## src/rtl/wb_pkg.sv

```systemverilog
// Shared definitions for the writeback/retire stage: bundle field positions,
// load-size encodings, queue-entry layout and queue occupancy states.
package wb_pkg;

    localparam int WB_BUNDLE_W = 135;

    localparam int B_REGWRITE = 134;
    localparam int B_MEMTOREG = 133;
    localparam int B_LINK     = 132;
    localparam int B_LSIZE_HI = 131;
    localparam int B_LSIZE_LO = 130;
    localparam int B_LSIGNED  = 129;
    localparam int B_RD_HI    = 128;
    localparam int B_RD_LO    = 124;
    localparam int B_ALU_HI   = 123;
    localparam int B_ALU_LO   = 92;
    localparam int B_MEM_HI   = 91;
    localparam int B_MEM_LO   = 60;
    localparam int B_PC4_HI   = 59;
    localparam int B_PC4_LO   = 28;
    localparam int B_RSVD_HI  = 27;

    typedef enum logic [1:0] {
        LS_BYTE = 2'b00,
        LS_HALF = 2'b01,
        LS_WORD = 2'b10
    } load_size_e;

    typedef struct packed {
        logic        we;
        logic [4:0]  rd;
        logic [31:0] data;
    } wb_entry_t;

    typedef enum logic [1:0] {
        EMPTY = 2'd0,
        ONE   = 2'd1,
        FULL  = 2'd2
    } q_state_e;

endpackage

```

## src/rtl/wb_retire_unit_if.sv

```systemverilog
// MEM/WB input handshake, register-file write port and forwarding lookup,
// bundled so the producer/arbiter side and the retire unit share one port.
interface wb_retire_unit_if #(
    parameter int BUNDLE_W = wb_pkg::WB_BUNDLE_W
);
    logic [BUNDLE_W-1:0] in;
    logic                in_valid;
    logic                in_ready;
    logic                rf_we;
    logic [4:0]          rf_waddr;
    logic [31:0]         rf_wdata;
    logic                rf_gnt;
    logic [4:0]          fwd_raddr;
    logic                fwd_hit;
    logic [31:0]         fwd_data;

    modport master (
        output in, in_valid, rf_gnt, fwd_raddr,
        input  in_ready, rf_we, rf_waddr, rf_wdata, fwd_hit, fwd_data
    );

    modport slave (
        input  in, in_valid, rf_gnt, fwd_raddr,
        output in_ready, rf_we, rf_waddr, rf_wdata, fwd_hit, fwd_data
    );
endinterface

```

## src/rtl/wb_load_align.sv

```systemverilog
// Combinational load extraction: picks the byte/half/word addressed by the
// low address bits and sign- or zero-extends it to 32 bits.
module wb_load_align
    import wb_pkg::*;
(
    input  logic [31:0] mem_data,
    input  logic [1:0]  offset,
    input  logic [1:0]  load_size,
    input  logic        load_signed,
    output logic [31:0] data
);
    logic [7:0]  byte_sel;
    logic [15:0] half_sel;

    always_comb begin
        byte_sel = mem_data[{offset, 3'b000} +: 8];
        half_sel = mem_data[{offset[1], 4'b0000} +: 16];
        data     = mem_data;
        case (load_size)
            LS_BYTE: data = {{24{load_signed & byte_sel[7]}}, byte_sel};
            LS_HALF: data = {{16{load_signed & half_sel[15]}}, half_sel};
            LS_WORD, 2'b11: data = mem_data;
            default: data = mem_data;
        endcase
    end
endmodule

```

## src/rtl/wb_retire_unit.sv

```systemverilog
// Writeback/retire stage: two-entry pending-write queue draining to the shared
// register-file port, with forwarding search. WB_RETIRE_CNT_EN adds retire_count.
module wb_retire_unit
    import wb_pkg::*;
#(
    parameter int DEPTH    = 2,
    parameter int BUNDLE_W = WB_BUNDLE_W
) (
    input  logic        Clk,
    input  logic        Rst_n,
`ifdef WB_RETIRE_CNT_EN
    output logic [31:0] retire_count,
`endif
    wb_retire_unit_if.slave bus
);
    logic [BUNDLE_W-1:0] bundle;
    logic                reg_write;
    logic                mem_to_reg;
    logic                link;
    logic [1:0]          load_size;
    logic                load_signed;
    logic [4:0]          rd;
    logic [31:0]         alu_result;
    logic [31:0]         mem_data;
    logic [31:0]         pc_plus4;
    logic [31:0]         load_data;
    wb_entry_t           new_entry;

    assign bundle      = bus.in;
    assign reg_write   = bundle[B_REGWRITE];
    assign mem_to_reg  = bundle[B_MEMTOREG];
    assign link        = bundle[B_LINK];
    assign load_size   = bundle[B_LSIZE_HI:B_LSIZE_LO];
    assign load_signed = bundle[B_LSIGNED];
    assign rd          = bundle[B_RD_HI:B_RD_LO];
    assign alu_result  = bundle[B_ALU_HI:B_ALU_LO];
    assign mem_data    = bundle[B_MEM_HI:B_MEM_LO];
    assign pc_plus4    = bundle[B_PC4_HI:B_PC4_LO];

    wire unused_reserved = &{1'b0, bundle[B_RSVD_HI:0]};

    wb_load_align u_load_align (
        .mem_data    (mem_data),
        .offset      (alu_result[1:0]),
        .load_size   (load_size),
        .load_signed (load_signed),
        .data        (load_data)
    );

    // Writes to x0 are demoted to no-write entries so they drain without a grant.
    always_comb begin
        new_entry.we   = reg_write && (rd != 5'd0);
        new_entry.rd   = rd;
        new_entry.data = alu_result;
        if (link)
            new_entry.data = pc_plus4;
        else if (mem_to_reg)
            new_entry.data = load_data;
    end

    q_state_e         state_reg;
    q_state_e         state_next;
    wb_entry_t        entry_reg [DEPTH];
    logic [DEPTH-1:0] slot_valid;
    logic             in_ready_int;
    logic             head_valid;
    logic             push;
    logic             pop;

    assign push = bus.in_valid && in_ready_int;
    assign pop  = head_valid && (!entry_reg[0].we || bus.rf_gnt);

    always_ff @(posedge Clk or negedge Rst_n) begin
        if (!Rst_n)
            state_reg <= EMPTY;
        else
            state_reg <= state_next;
    end

    always_comb begin
        state_next = state_reg;
        case (state_reg)
            EMPTY: if (push) state_next = ONE;
            ONE: begin
                if (push && !pop)
                    state_next = FULL;
                else if (pop && !push)
                    state_next = EMPTY;
            end
            FULL:    if (pop) state_next = ONE;
            default: state_next = EMPTY;
        endcase
    end

    // in_ready depends only on occupancy, never on rf_gnt, so a FULL queue
    // refuses input even on the edge its head retires.
    always_comb begin
        slot_valid   = '0;
        in_ready_int = 1'b0;
        head_valid   = 1'b0;
        case (state_reg)
            EMPTY: in_ready_int = Rst_n;
            ONE: begin
                slot_valid   = 2'b01;
                head_valid   = 1'b1;
                in_ready_int = Rst_n;
            end
            FULL: begin
                slot_valid = 2'b11;
                head_valid = 1'b1;
            end
            default: ;
        endcase
    end

    // Slot 0 is always the head; slot 1 holds the younger entry when FULL.
    always_ff @(posedge Clk or negedge Rst_n) begin
        if (!Rst_n) begin
            for (int i = 0; i < DEPTH; i++)
                entry_reg[i] <= '0;
        end else begin
            case (state_reg)
                EMPTY: if (push) entry_reg[0] <= new_entry;
                ONE: begin
                    if (push && pop)
                        entry_reg[0] <= new_entry;
                    else if (push)
                        entry_reg[1] <= new_entry;
                end
                FULL:    if (pop) entry_reg[0] <= entry_reg[1];
                default: ;
            endcase
        end
    end

    assign bus.in_ready = in_ready_int;
    assign bus.rf_we    = head_valid && entry_reg[0].we;
    assign bus.rf_waddr = head_valid ? entry_reg[0].rd : 5'd0;
    assign bus.rf_wdata = head_valid ? entry_reg[0].data : 32'd0;

    logic [DEPTH-1:0] fwd_match;
    logic [31:0]      fwd_data_int;

    genvar gi;
    generate
        for (gi = 0; gi < DEPTH; gi++) begin : g_fwd
            assign fwd_match[gi] = slot_valid[gi] && entry_reg[gi].we &&
                                   (entry_reg[gi].rd == bus.fwd_raddr) &&
                                   (bus.fwd_raddr != 5'd0);
        end
    endgenerate

    // Higher slot index is younger, so later matches overwrite earlier ones.
    always_comb begin
        fwd_data_int = 32'd0;
        for (int i = 0; i < DEPTH; i++)
            if (fwd_match[i])
                fwd_data_int = entry_reg[i].data;
    end

    assign bus.fwd_hit  = |fwd_match;
    assign bus.fwd_data = fwd_data_int;

`ifdef WB_RETIRE_CNT_EN
    logic [31:0] retire_count_reg;

    always_ff @(posedge Clk or negedge Rst_n) begin
        if (!Rst_n)
            retire_count_reg <= 32'd0;
        else if (pop)
            retire_count_reg <= retire_count_reg + 32'd1;
    end

    assign retire_count = retire_count_reg;
`endif

endmodule

```

## src/flat_wrapper.sv

```systemverilog
// flat-port wrapper written by rule: the top's interface ports become plain ports
module wb_retire_unit_flat import wb_pkg::*;
#(
    parameter int DEPTH    = 2,
    parameter int BUNDLE_W = WB_BUNDLE_W
)
  (Clk, Rst_n, bus_in, bus_in_valid, bus_rf_gnt, bus_fwd_raddr, bus_in_ready, bus_rf_we, bus_rf_waddr, bus_rf_wdata, bus_fwd_hit, bus_fwd_data);
  wb_retire_unit_if #(.BUNDLE_W(BUNDLE_W)) bus_i ();
  input  logic Clk;
  input  logic Rst_n;
  input wire logic [$bits(bus_i.in)-1:0] bus_in;
  input wire logic [$bits(bus_i.in_valid)-1:0] bus_in_valid;
  input wire logic [$bits(bus_i.rf_gnt)-1:0] bus_rf_gnt;
  input wire logic [$bits(bus_i.fwd_raddr)-1:0] bus_fwd_raddr;
  output wire logic [$bits(bus_i.in_ready)-1:0] bus_in_ready;
  output wire logic [$bits(bus_i.rf_we)-1:0] bus_rf_we;
  output wire logic [$bits(bus_i.rf_waddr)-1:0] bus_rf_waddr;
  output wire logic [$bits(bus_i.rf_wdata)-1:0] bus_rf_wdata;
  output wire logic [$bits(bus_i.fwd_hit)-1:0] bus_fwd_hit;
  output wire logic [$bits(bus_i.fwd_data)-1:0] bus_fwd_data;
  assign bus_i.in = bus_in;
  assign bus_i.in_valid = bus_in_valid;
  assign bus_i.rf_gnt = bus_rf_gnt;
  assign bus_i.fwd_raddr = bus_fwd_raddr;
  assign bus_in_ready = bus_i.in_ready;
  assign bus_rf_we = bus_i.rf_we;
  assign bus_rf_waddr = bus_i.rf_waddr;
  assign bus_rf_wdata = bus_i.rf_wdata;
  assign bus_fwd_hit = bus_i.fwd_hit;
  assign bus_fwd_data = bus_i.fwd_data;
  wb_retire_unit #(.DEPTH(DEPTH), .BUNDLE_W(BUNDLE_W)) u_core (.Clk(Clk), .Rst_n(Rst_n), .bus(bus_i));
endmodule
```

## config.mk

```make
export PLATFORM = ihp-sg13g2
export DESIGN_NAME = wb_retire_unit_flat
export DESIGN_NICKNAME = d
export VERILOG_FILES = /design/src/rtl/wb_pkg.sv /design/src/rtl/wb_retire_unit_if.sv /design/src/rtl/wb_load_align.sv /design/src/rtl/wb_retire_unit.sv /design/src/flat_wrapper.sv
export SDC_FILE = /design/constraint.sdc
export NUM_CORES = 1
export LEC_CHECK = 0
export BUFFER_PORTS_ARGS = -buffer_cell sg13g2_buf_2
export CAP_MARGIN = 0
export CELL_PAD_IN_SITES_DETAIL_PLACEMENT = 1
export CELL_PAD_IN_SITES_GLOBAL_PLACEMENT = 1
export CORE_UTILIZATION = 39
export DETAILED_ROUTE_END_ITERATION = 7
export GPL_TIMING_DRIVEN = 0
export PLACE_DENSITY = 0.83
export SYNTH_ARGS = -nofsm -noshare
export SYNTH_HDL_FRONTEND = slang
export SYNTH_SLANG_ARGS = --single-unit
```

## constraint.sdc

```tcl
create_clock -name Clk -period 1.6 [get_ports Clk]
set_input_delay 0.24 -clock Clk [delete_from_list [all_inputs] [get_ports Clk]]
set_output_delay 0.24 -clock Clk [all_outputs]
set_load 0.1 [all_outputs]
```

==> impl_metrics.toml, run 1 <==
[critical_path]
critPathKind = "flip-flop to output pin"
crit_family = "buffers and inverters"
crit_slowest_cell = "nor4_2"
cp-startpoint = "u_core.state_reg[1]"
required_ns = 1.36
max_stage_delay_ns = 0.22
worstPathMaxFanout = 8
worstSetupStartpointType = "flip-flop"
cp.arrival_ns = 1.74
r2r_start = "u_core.state_reg[1]"
crit_top_cell = "buf_16"
path_cells = "nor2b_2 > nand2_2 > nor4_2 > buf_2 > buf_16 > buf_16 > buf_16 > nand2_2 > o21ai_1 > buf_8"
r2r_cells = 10
cp-end-kind = "output pin"
critical_path_depth = 10
rr_endpoint = "u_core.entry_reg[64]"
r2r_slack_ns = -0.04
critPathCapture = "bus_fwd_data[12]"
crit_buf_inv = 5

[cells_and_area]
regArea_mm2 = 0.003832
antenna_cells = 0
nets = 1171
syn2layout_area_growth_pct = 52.31
largest_reg_flops = 76
fillerInstances = 1671
final_area_mm2 = 0.01530
fin_cells = 1027
drive_gt1_share_pct = 32.23
multi_input_area_mm2 = 0.005594

[pwr]
p_comb_share_pct = 34.8
clock_power_share_pct = 22.8
internal_power_mw = 6.473
p_seq_share_pct = 42.4
p_sw_mw = 3.217
ir_worst_vdd_v = 0.01841
powerDensity_mw_per_mm2 = 633.4
swShare_pct = 33.19
p_leak_nw = 679.3

[synthesis]
ys_warn_count = 1
yosysMostFrequentCell = "nand2_1"
yosysTopAreaCell = "dfrbpq_1"
ys_seq_area_share_pct = 38.05
synth_cell_type_count = 32
synth_top_flop_cell = "dfrbpq_1"
ys_ff_latch = 78
netlist_instances = 734
synth.top_cells.by_count = "109 x nand2_1, 102 x o21ai_1, 78 x dfrbpq_1"
synth_top_area_share_pct = 38.05
syn_nets = 878
netlist_area_mm2 = 0.01004
yosys-top-cells-area = "dfrbpq_1 38%, o21ai_1 9.2%, a221oi_1 8.7%"
syn_area_per_cell_um2 = 13.68

[global_routing]
grt_pass1_vias = 6987
grt_overflow = 0
grt_max_degree = 17
grt_pass1_wl_mm = 56.19
grt_antenna_before_repair = 0
grt_usage_pct = 13.16

[detailed_routing]
antenna_left = 0
wirelength_mm = 42.31
drtIter0Drc = 769
vias = 7148
wire_per_inst_um = 41.20
drcViolationCount = 0
viasPerCell = 6.960
drt_pass1_iterations = 5

[hold_path]
min_path_type = "primary input to flip-flop"
hold-path-cell-count = 2

[die]
core_mm2 = 0.02538
die_h_um = 195.5
tapCellCount = 0
pin_count = 216
row_count = 42
die_x_um = 195.5
dieArea_mm2 = 0.03821
start_util_pct = 39.58

[clock_tree]
insertion_delay_ns = 0.31
numClockSinks = 78
cts_tree = "built"
hold_buffers = 0
htreeDepth = 4
clkSlewWorstSetupHoldPaths_ns = 0.03
numCtsBuffers = 17
clk_path_buf_depth = 2
cts-root-buf = "buf_8"

[sta]
tightest_slew_ns = 0.3893
rsz0062_at_grt = "true"
post-route-period-util_pct = 123.9
fin_worst_skew_ns = 0.02370
hold_viol = 0
finalMaxSlewViolations = 0
report.final.setup_viol = 37
worst_slack_ns = -0.3828
drv_fanout = 1
max_slew_margin_pct = 84.48
period_minus_slack_ns = 1.983
max_freq_mhz = 504.3
fin_setup_tns_ns = -9.988

[outcome]
status = "finished with violations"
violations = "fanout limit, setup timing"

[place]
place.gp.congestion = 0.5631
dpl_cell_area_mm2 = 0.01221
dpl.cell_count = 982
dp_hpwl_mm = 29.32
dp_slack_ns = -0.7853
portBuffers = 183

[run]
cap_violations = 0
power groups by stage:
stage          logic, mW  registers, mW  clock network (mW)
2_1_floorplan       1.88           3.88                   0
5_1_grt             3.53           4.16                2.30
4_1_cts             3.15           4.03                2.16
3_5_place_dp        2.56           4.02                   0
3_3_place_gp        2.46           4.00                   0
6_report            3.37           4.10                2.21
per-stage QoR:
stage | hold WS [ns] | power (mW) | utilization [%]
5_1_grt | 0.1102 | 9.984 | 60.29
4_1_cts | 0.1436 | 9.341 | 57.23
2_1_floorplan | 0.2626 | 5.755 | -
6_report | 0.1481 | 9.691 | 60.29
3_3_place_gp | 0.2732 | 6.462 | 46.27
3_5_place_dp | 0.2759 | 6.583 | 48.13
repair_timing:
action	in CTS	in global routing
endpoints found under the hold margin	0	0
resized for setup	220	96
setup buffers	15	18
endpoints found under the setup margin	137	128
pin swaps	18	29
worst min path at each step:
stage / startpoint / slack (ns) / endpoint
final: bus_in[124] / 0.15 / u_core.entry_reg[32]
after floorplan: u_core.entry_reg[37] / 0.26 / u_core.entry_reg[37]
after global routing: bus_in[124] / 0.11 / u_core.entry_reg[32]
after global placement: u_core.entry_reg[37] / 0.27 / u_core.entry_reg[37]
after detailed placement: u_core.entry_reg[37] / 0.28 / u_core.entry_reg[37]
after CTS: bus_in[125] / 0.14 / u_core.entry_reg[33]
layout make-up:
class | instances | area share (%)
Timing Repair Buffer | 277 | 26.38
Buffer | 61 | 5.337
Clock inverter | 2 | 0.07116
Clock buffer | 17 | 4.898
Multi-Input combinational cell | 544 | 36.56
Inverter | 48 | 1.708
Sequential cell | 78 | 25.05
routing by layer:
metal / vias up / wire (µm) / GRT usage, %
Metal5: - / 86 / 0
Metal1: 3221 / - / -
Metal4: 14 / 2777 / 0.4968
Metal3: 388 / 17750 / 20.64
Metal2: 3525 / 21690 / 32.92
cells by family (layout without fill, tap and decap cells):
| group | after synthesis | count (layout) | share of synthesized area [%] |
|---|---|---|---|
| compound gates | 224 | 224 | 24.23 |
| buf+inv | 112 | 405 | 7.985 |
| flops | 78 | 78 | 38.05 |
| mux | 18 | 18 | 3.252 |
| simple gates | 291 | 291 | 24.89 |
| xor+xnor | 11 | 11 | 1.590 |
cell usage in the layout, fill, tap and decap left out, drive strengths merged:
| master | instances |
|---|---|
| mux2 | 18 |
| nand2b | 42 |
| nand2 | 109 |
| a21oi | 31 |
| a21o | 8 |
| nor4 | 7 |
| nand4 | 3 |
| and3 | 5 |
| and2 | 54 |
| nor2 | 29 |
| o21ai | 102 |
| nor2b | 12 |
| dfrbpq | 78 |
| a221oi | 60 |
| buf | 355 |
| nand3b | 7 |
| nand3 | 4 |
| xnor2 | 9 |
| inv | 50 |
| or2 | 5 |
| or4 | 1 |
| a22oi | 23 |
| nor3 | 7 |
| or3 | 6 |
| xor2 | 2 |
(Power assumes the default switching activity.)
==> inputs of run 2 (changes only) <==
Settings changed: CORE_ASPECT_RATIO set to 1.4, CORE_MARGIN set to 20, CORE_UTILIZATION 39 to 27, PLACE_DENSITY 0.83 to 0.61.
==> run 2 against run 1 <==
Sequential power shrank 2%. Die area grew 42%. Flip-flop and latch count is the same. Sequential share of layout area shrank 0.41 points. Utilization shrank 17 points. Non-clock buffer count is the same. The flow still finishes with violations (fanout limit, setup timing). Clock power is essentially flat. Combinational power grew 3%. Routed wire length shrank 0.13%.
==> impl_metrics.toml, run 2 (same netlist as run 1, synthesis figures left out) <==
[die]
die_h_um = 268.2
row_count = 59
start_util_pct = 27.68
pin_count = 216
tapCellCount = 0
core_mm2 = 0.03629
die_x_um = 203.0
dieArea_mm2 = 0.05445

[sta]
finalMaxSlewViolations = 0
tightest_slew_ns = 0.3659
fin_worst_skew_ns = 0.004983
drv_fanout = 1
rsz0062_at_grt = "true"
period_minus_slack_ns = 1.955
hold_viol = 0
max_slew_margin_pct = 85.41
report.final.setup_viol = 49
post-route-period-util_pct = 122.2
max_freq_mhz = 511.5
worst_slack_ns = -0.3551

[place]
dpl.cell_count = 980
place.gp.congestion = 0.5402
dpl_cell_area_mm2 = 0.01220
dp_hpwl_mm = 34.30
dp_slack_ns = -0.9684
portBuffers = 183

[detailed_routing]
drcViolationCount = 0
viasPerCell = 6.492
antenna_left = 0
wire_per_inst_um = 41.14
wirelength_mm = 42.25
drt_pass1_iterations = 5
vias = 6667
drtIter0Drc = 510

[outcome]
violations = "fanout limit, setup timing"
status = "finished with violations"

[cells_and_area]
syn2layout_area_growth_pct = 54.86
fin_util_pct = 42.86
antenna_cells = 0
largest_reg_flops = 76
fin_cells = 1027
final_common_cell = "buf_2"
drive_gt1_share_pct = 31.55
nets = 1171
final_area_mm2 = 0.01555
final_cell_mix = "140 x buf_2, 102 x o21ai_1, 87 x nand2_1"

[hold_path]
hp-start = "bus_rf_gnt"
min_path_type = "primary input to flip-flop"
hold-path-cell-count = 3
holdPathEnd = "u_core.state_reg[1]"

[pwr]
powerDensity_mw_per_mm2 = 623.5
ir_worst_vdd_v = 0.02151
total_power_mw = 9.698
p_leak_nw = 1366

[critical_path]
cp.arrival_ns = 1.72
worstSetupStartpointType = "flip-flop"
crit_family = "buffers and inverters"
required_ns = 1.36
r2r_slack_ns = 0.11
rr_endpoint = "u_core.entry_reg[33]"
critPathKind = "flip-flop to output pin"
crit_buf_inv = 5
cp-end-kind = "output pin"
worstPathMaxFanout = 8
r2r_start = "u_core.state_reg[1]"
max_stage_delay_ns = 0.23
path_cells = "xnor2_1 > nand4_1 > nor4_2 > buf_2 > buf_8 > buf_16 > buf_16 > nand2_1 > o21ai_1 > buf_8"
crit_slowest_cell = "nor4_2"
r2r_cells = 9

[global_routing]
grt_usage_pct = 10.15
grt_pass1_vias = 6875
grt_overflow = 0
grt_antenna_before_repair = 0
grt_max_degree = 17
grt_pass1_wl_mm = 59.18

[clock_tree]
cts-root-buf = "buf_8"
clkSlewWorstSetupHoldPaths_ns = 0.03
clk_path_buf_depth = 2
insertion_delay_ns = 0.30
hold_buffers = 0
htreeDepth = 4
numClockSinks = 78
numCtsBuffers = 17
cts_tree = "built"

[run]
cap_violations = 0
==> run 2: area by class of cell <==
cell class	instances	area, µm²
plain buffers	62	878.2
clock buffers	17	749.3
inverters	48	261.3
multi-input cells	544	5545
repair buffers	276	4278
fillers	2552	20740
flip-flops and latches	78	3832
clock inverters	2	10.89
==> run 2: worst register-to-register path: stages (launching register included) <==
cell and delay (ns):
dfrbpq_2 0.19, buf_1 0.11, nand3b_1 0.12, buf_2 0.12
nor2_2 0.12, buf_2 0.13, buf_4 0.13, buf_4 0.13
buf_4 0.14, mux2_1 0.17
==> run 2: power breakdown <==
part | internal (mW) | switching, mW
logic | 1.51 | 1.96
clock network | 1.50 | 0.717
registers | 3.62 | 0.388
==> run 2: through the flow <==
stage	TNS (ns)	hold WS [ns]
2_1_floorplan	-7.836	0.2626
3_3_place_gp	-79.98	0.2732
3_5_place_dp	-74.63	0.2761
4_1_cts	-17.34	0.1049
5_1_grt	-16.58	0.1028
6_report	-9.621	0.1421
==> run 2: repair_timing <==
action                     in CTS  in global routing
setup buffers                  16                 18
resized for setup             197                129
pin swaps                      25                 28
setup endpoints to repair     141                133
==> run 2: worst max-delay path by stage <==
stage,startpoint,cells after the start,end
floorplan,u_core.state_reg[1],7,bus_fwd_data[12]
global placement,Rst_n,8,u_core.entry_reg[52]
detailed placement,Rst_n,12,u_core.entry_reg[33]
CTS,u_core.state_reg[1],10,bus_fwd_data[29]
global route,u_core.entry_reg[32],10,bus_fwd_data[12]
finish,u_core.entry_reg[32],10,bus_fwd_data[12]
==> run 2: per-layer routing <==
layer,global-route usage [%],wire length [µm],up-vias
Metal1,-,-,3212
Metal2,27.23,23280,3272
Metal3,14.56,17210,183
Metal4,0.2893,1762,0
Metal5,0,0,-
==> inputs of run 3 (changes only) <==
Settings changed: CORE_UTILIZATION 27 to 39, CTS_BUF_LIST set to sg13g2_buf_16, PLACE_DENSITY 0.61 to 0.83.
==> run 3 against run 2 <==
The flow still finishes with violations (fanout limit, setup timing). Count of clock-buffer cells in the layout stayed put. Utilization grew 17 points. Routed wire length decreased by 3.5%. Sequential power rose by 1%. Via count is 8.2% higher. Critical endpoint is now bus_fwd_data[23]. Largest power group unchanged.
==> impl_metrics.toml, run 3 (same netlist as run 1, synthesis figures left out) <==
[outcome]
status = "finished with violations"
violations = "fanout limit, setup timing"

[sta]
fin_worst_skew_ns = 0.005234
tightest_slew_ns = 0.3836
drv_fanout = 1
finalMaxSlewViolations = 0
max_slew_margin_pct = 84.70
period_minus_slack_ns = 1.783
report.final.setup_viol = 32
hold_viol = 0
holdWs_ns = 0.2382
rsz0062_at_grt = "true"
post-route-period-util_pct = 111.4
max_freq_mhz = 561.0
worst_slack_ns = -0.1826

[detailed_routing]
drcViolationCount = 0
drt_pass1_iterations = 5
top_layer = "Metal5"
viasPerCell = 7.062
drtIter0Drc = 594
vias = 7217
metal3_length_mm = 15.51
wl_metal2_mm = 20.81
dr_wl_metal4_mm = 4.375
wire_per_inst_um = 39.89
antenna_left = 0
wirelength_mm = 40.77

[critical_path]
worstPathMaxFanout = 8
max_stage_delay_ns = 0.20
cp-end-kind = "output pin"
worstSetupStartpointType = "flip-flop"
path_cells = "xnor2_1 > nand4_1 > nor4_2 > buf_2 > buf_8 > buf_16 > buf_16 > nand2_2 > o21ai_1 > buf_8"
crit_slowest_cell = "dfrbpq_2"
cp-startpoint = "u_core.entry_reg[36]"
critPathKind = "flip-flop to output pin"
r2r_slack_ns = 0
rr_endpoint = "u_core.entry_reg[64]"
required_ns = 1.36
r2r_cells = 12
r2r_start = "u_core.state_reg[1]"
cp.arrival_ns = 1.54

[die]
core_mm2 = 0.02507
start_util_pct = 40.06
tapCellCount = 0
pin_count = 216
die_h_um = 229.9
die_x_um = 175.6
row_count = 49
dieArea_mm2 = 0.04038

[place]
dp_slack_ns = -0.7830
place.gp.congestion = 0.5580
dp_hpwl_mm = 30.26
portBuffers = 183
dpl.cell_count = 981

[clock_tree]
clk_path_buf_depth = 2
clkSlewWorstSetupHoldPaths_ns = 0.03
insertion_delay_ns = 0.22
htreeDepth = 4
cts_tree = "built"
numCtsBuffers = 17
numClockSinks = 78
cts-root-buf = "buf_16"

[hold_path]
min_path_type = "primary input to flip-flop"
hold-path-cell-count = 2
hp-start = "bus_in[127]"
holdPathEnd = "u_core.entry_reg[35]"

[global_routing]
grt_usage_pct = 13.14
grt_pass1_wl_mm = 56.87
grt_pass1_vias = 6945
grt_overflow = 0
grt_max_degree = 17
grt_antenna_before_repair = 0

[cells_and_area]
largest_reg_flops = 76
syn2layout_area_growth_pct = 48.18
nets = 1166
antenna_cells = 0
final_cell_mix = "153 x buf_2, 102 x o21ai_1, 81 x buf_1"
fin_cells = 1022
drive_gt1_share_pct = 31.51
final_common_cell = "buf_2"

[pwr]
p_leak_nw = 668.1
powerDensity_mw_per_mm2 = 626.3
ir_worst_vdd_v = 0.01260
total_power_mw = 9.322

[run]
cap_violations = 0
run 3: cell types whose count changed in the layout (fill, tap and decap cells not counted), sizes merged:
cell,before,now
buf,355,350
run 3: metrics by stage:
stage	area, µm²	util [%]	setup TNS, ns
after detailed placement	12210	48.69	-58.27
after global placement	11740	46.84	-69.02
after global routing	14880	59.36	-7.501
final	14880	59.36	-3.847
after CTS	14560	58.09	-4.658
after floorplan	10080	-	-7.836
run 3: worst max-delay path, delay by kind of cell (launching register included):
kind / cells / cell delay, ns
xor+xnor: 1 / 0.10
simple gates: 3 / 0.37
compound gates: 1 / 0.11
buf+inv: 5 / 0.56
flops: 1 / 0.20
run 3: metal layers:
layer | GRT usage (%) | vias up
Metal1 | - | 3219
Metal2 | 35.90 | 3485
Metal5 | 0 | -
Metal4 | 2.040 | 14
Metal3 | 17.33 | 499
run 3: worst max-delay path by stage:
stage	to	cells past startpoint
CTS	bus_fwd_data[23]	10
detailed placement	u_core.entry_reg[34]	12
finish	bus_fwd_data[23]	10
global route	bus_fwd_data[23]	10
global placement	u_core.entry_reg[25]	9
floorplan	bus_fwd_data[12]	7
run 3: final cells by class:
| type | count | area [µm²] |
|---|---|---|
| Fill cell | 1726 | 10190 |
| Multi-Input combinational cell | 544 | 5581 |
| Sequential cell | 78 | 3834 |
| Timing Repair Buffer | 273 | 3651 |
| Buffer | 60 | 774.7 |
| Clock buffer | 17 | 771.1 |
| Inverter | 48 | 261.3 |
| Clock inverter | 2 | 10.89 |
run 3: where the power goes:
group	internal (mW)	total, mW	switching, mW
Combinational	1.10	3.03	1.93
Clock	1.53	2.23	0.696
Sequential	3.62	4.06	0.432
run 3: what timing repair did:
item,4_1_cts,5_1_grt
gates resized for setup,210,47
setup buffers,30,7
hold buffers,0,0
setup endpoints to repair,138,125
pin swaps,28,29
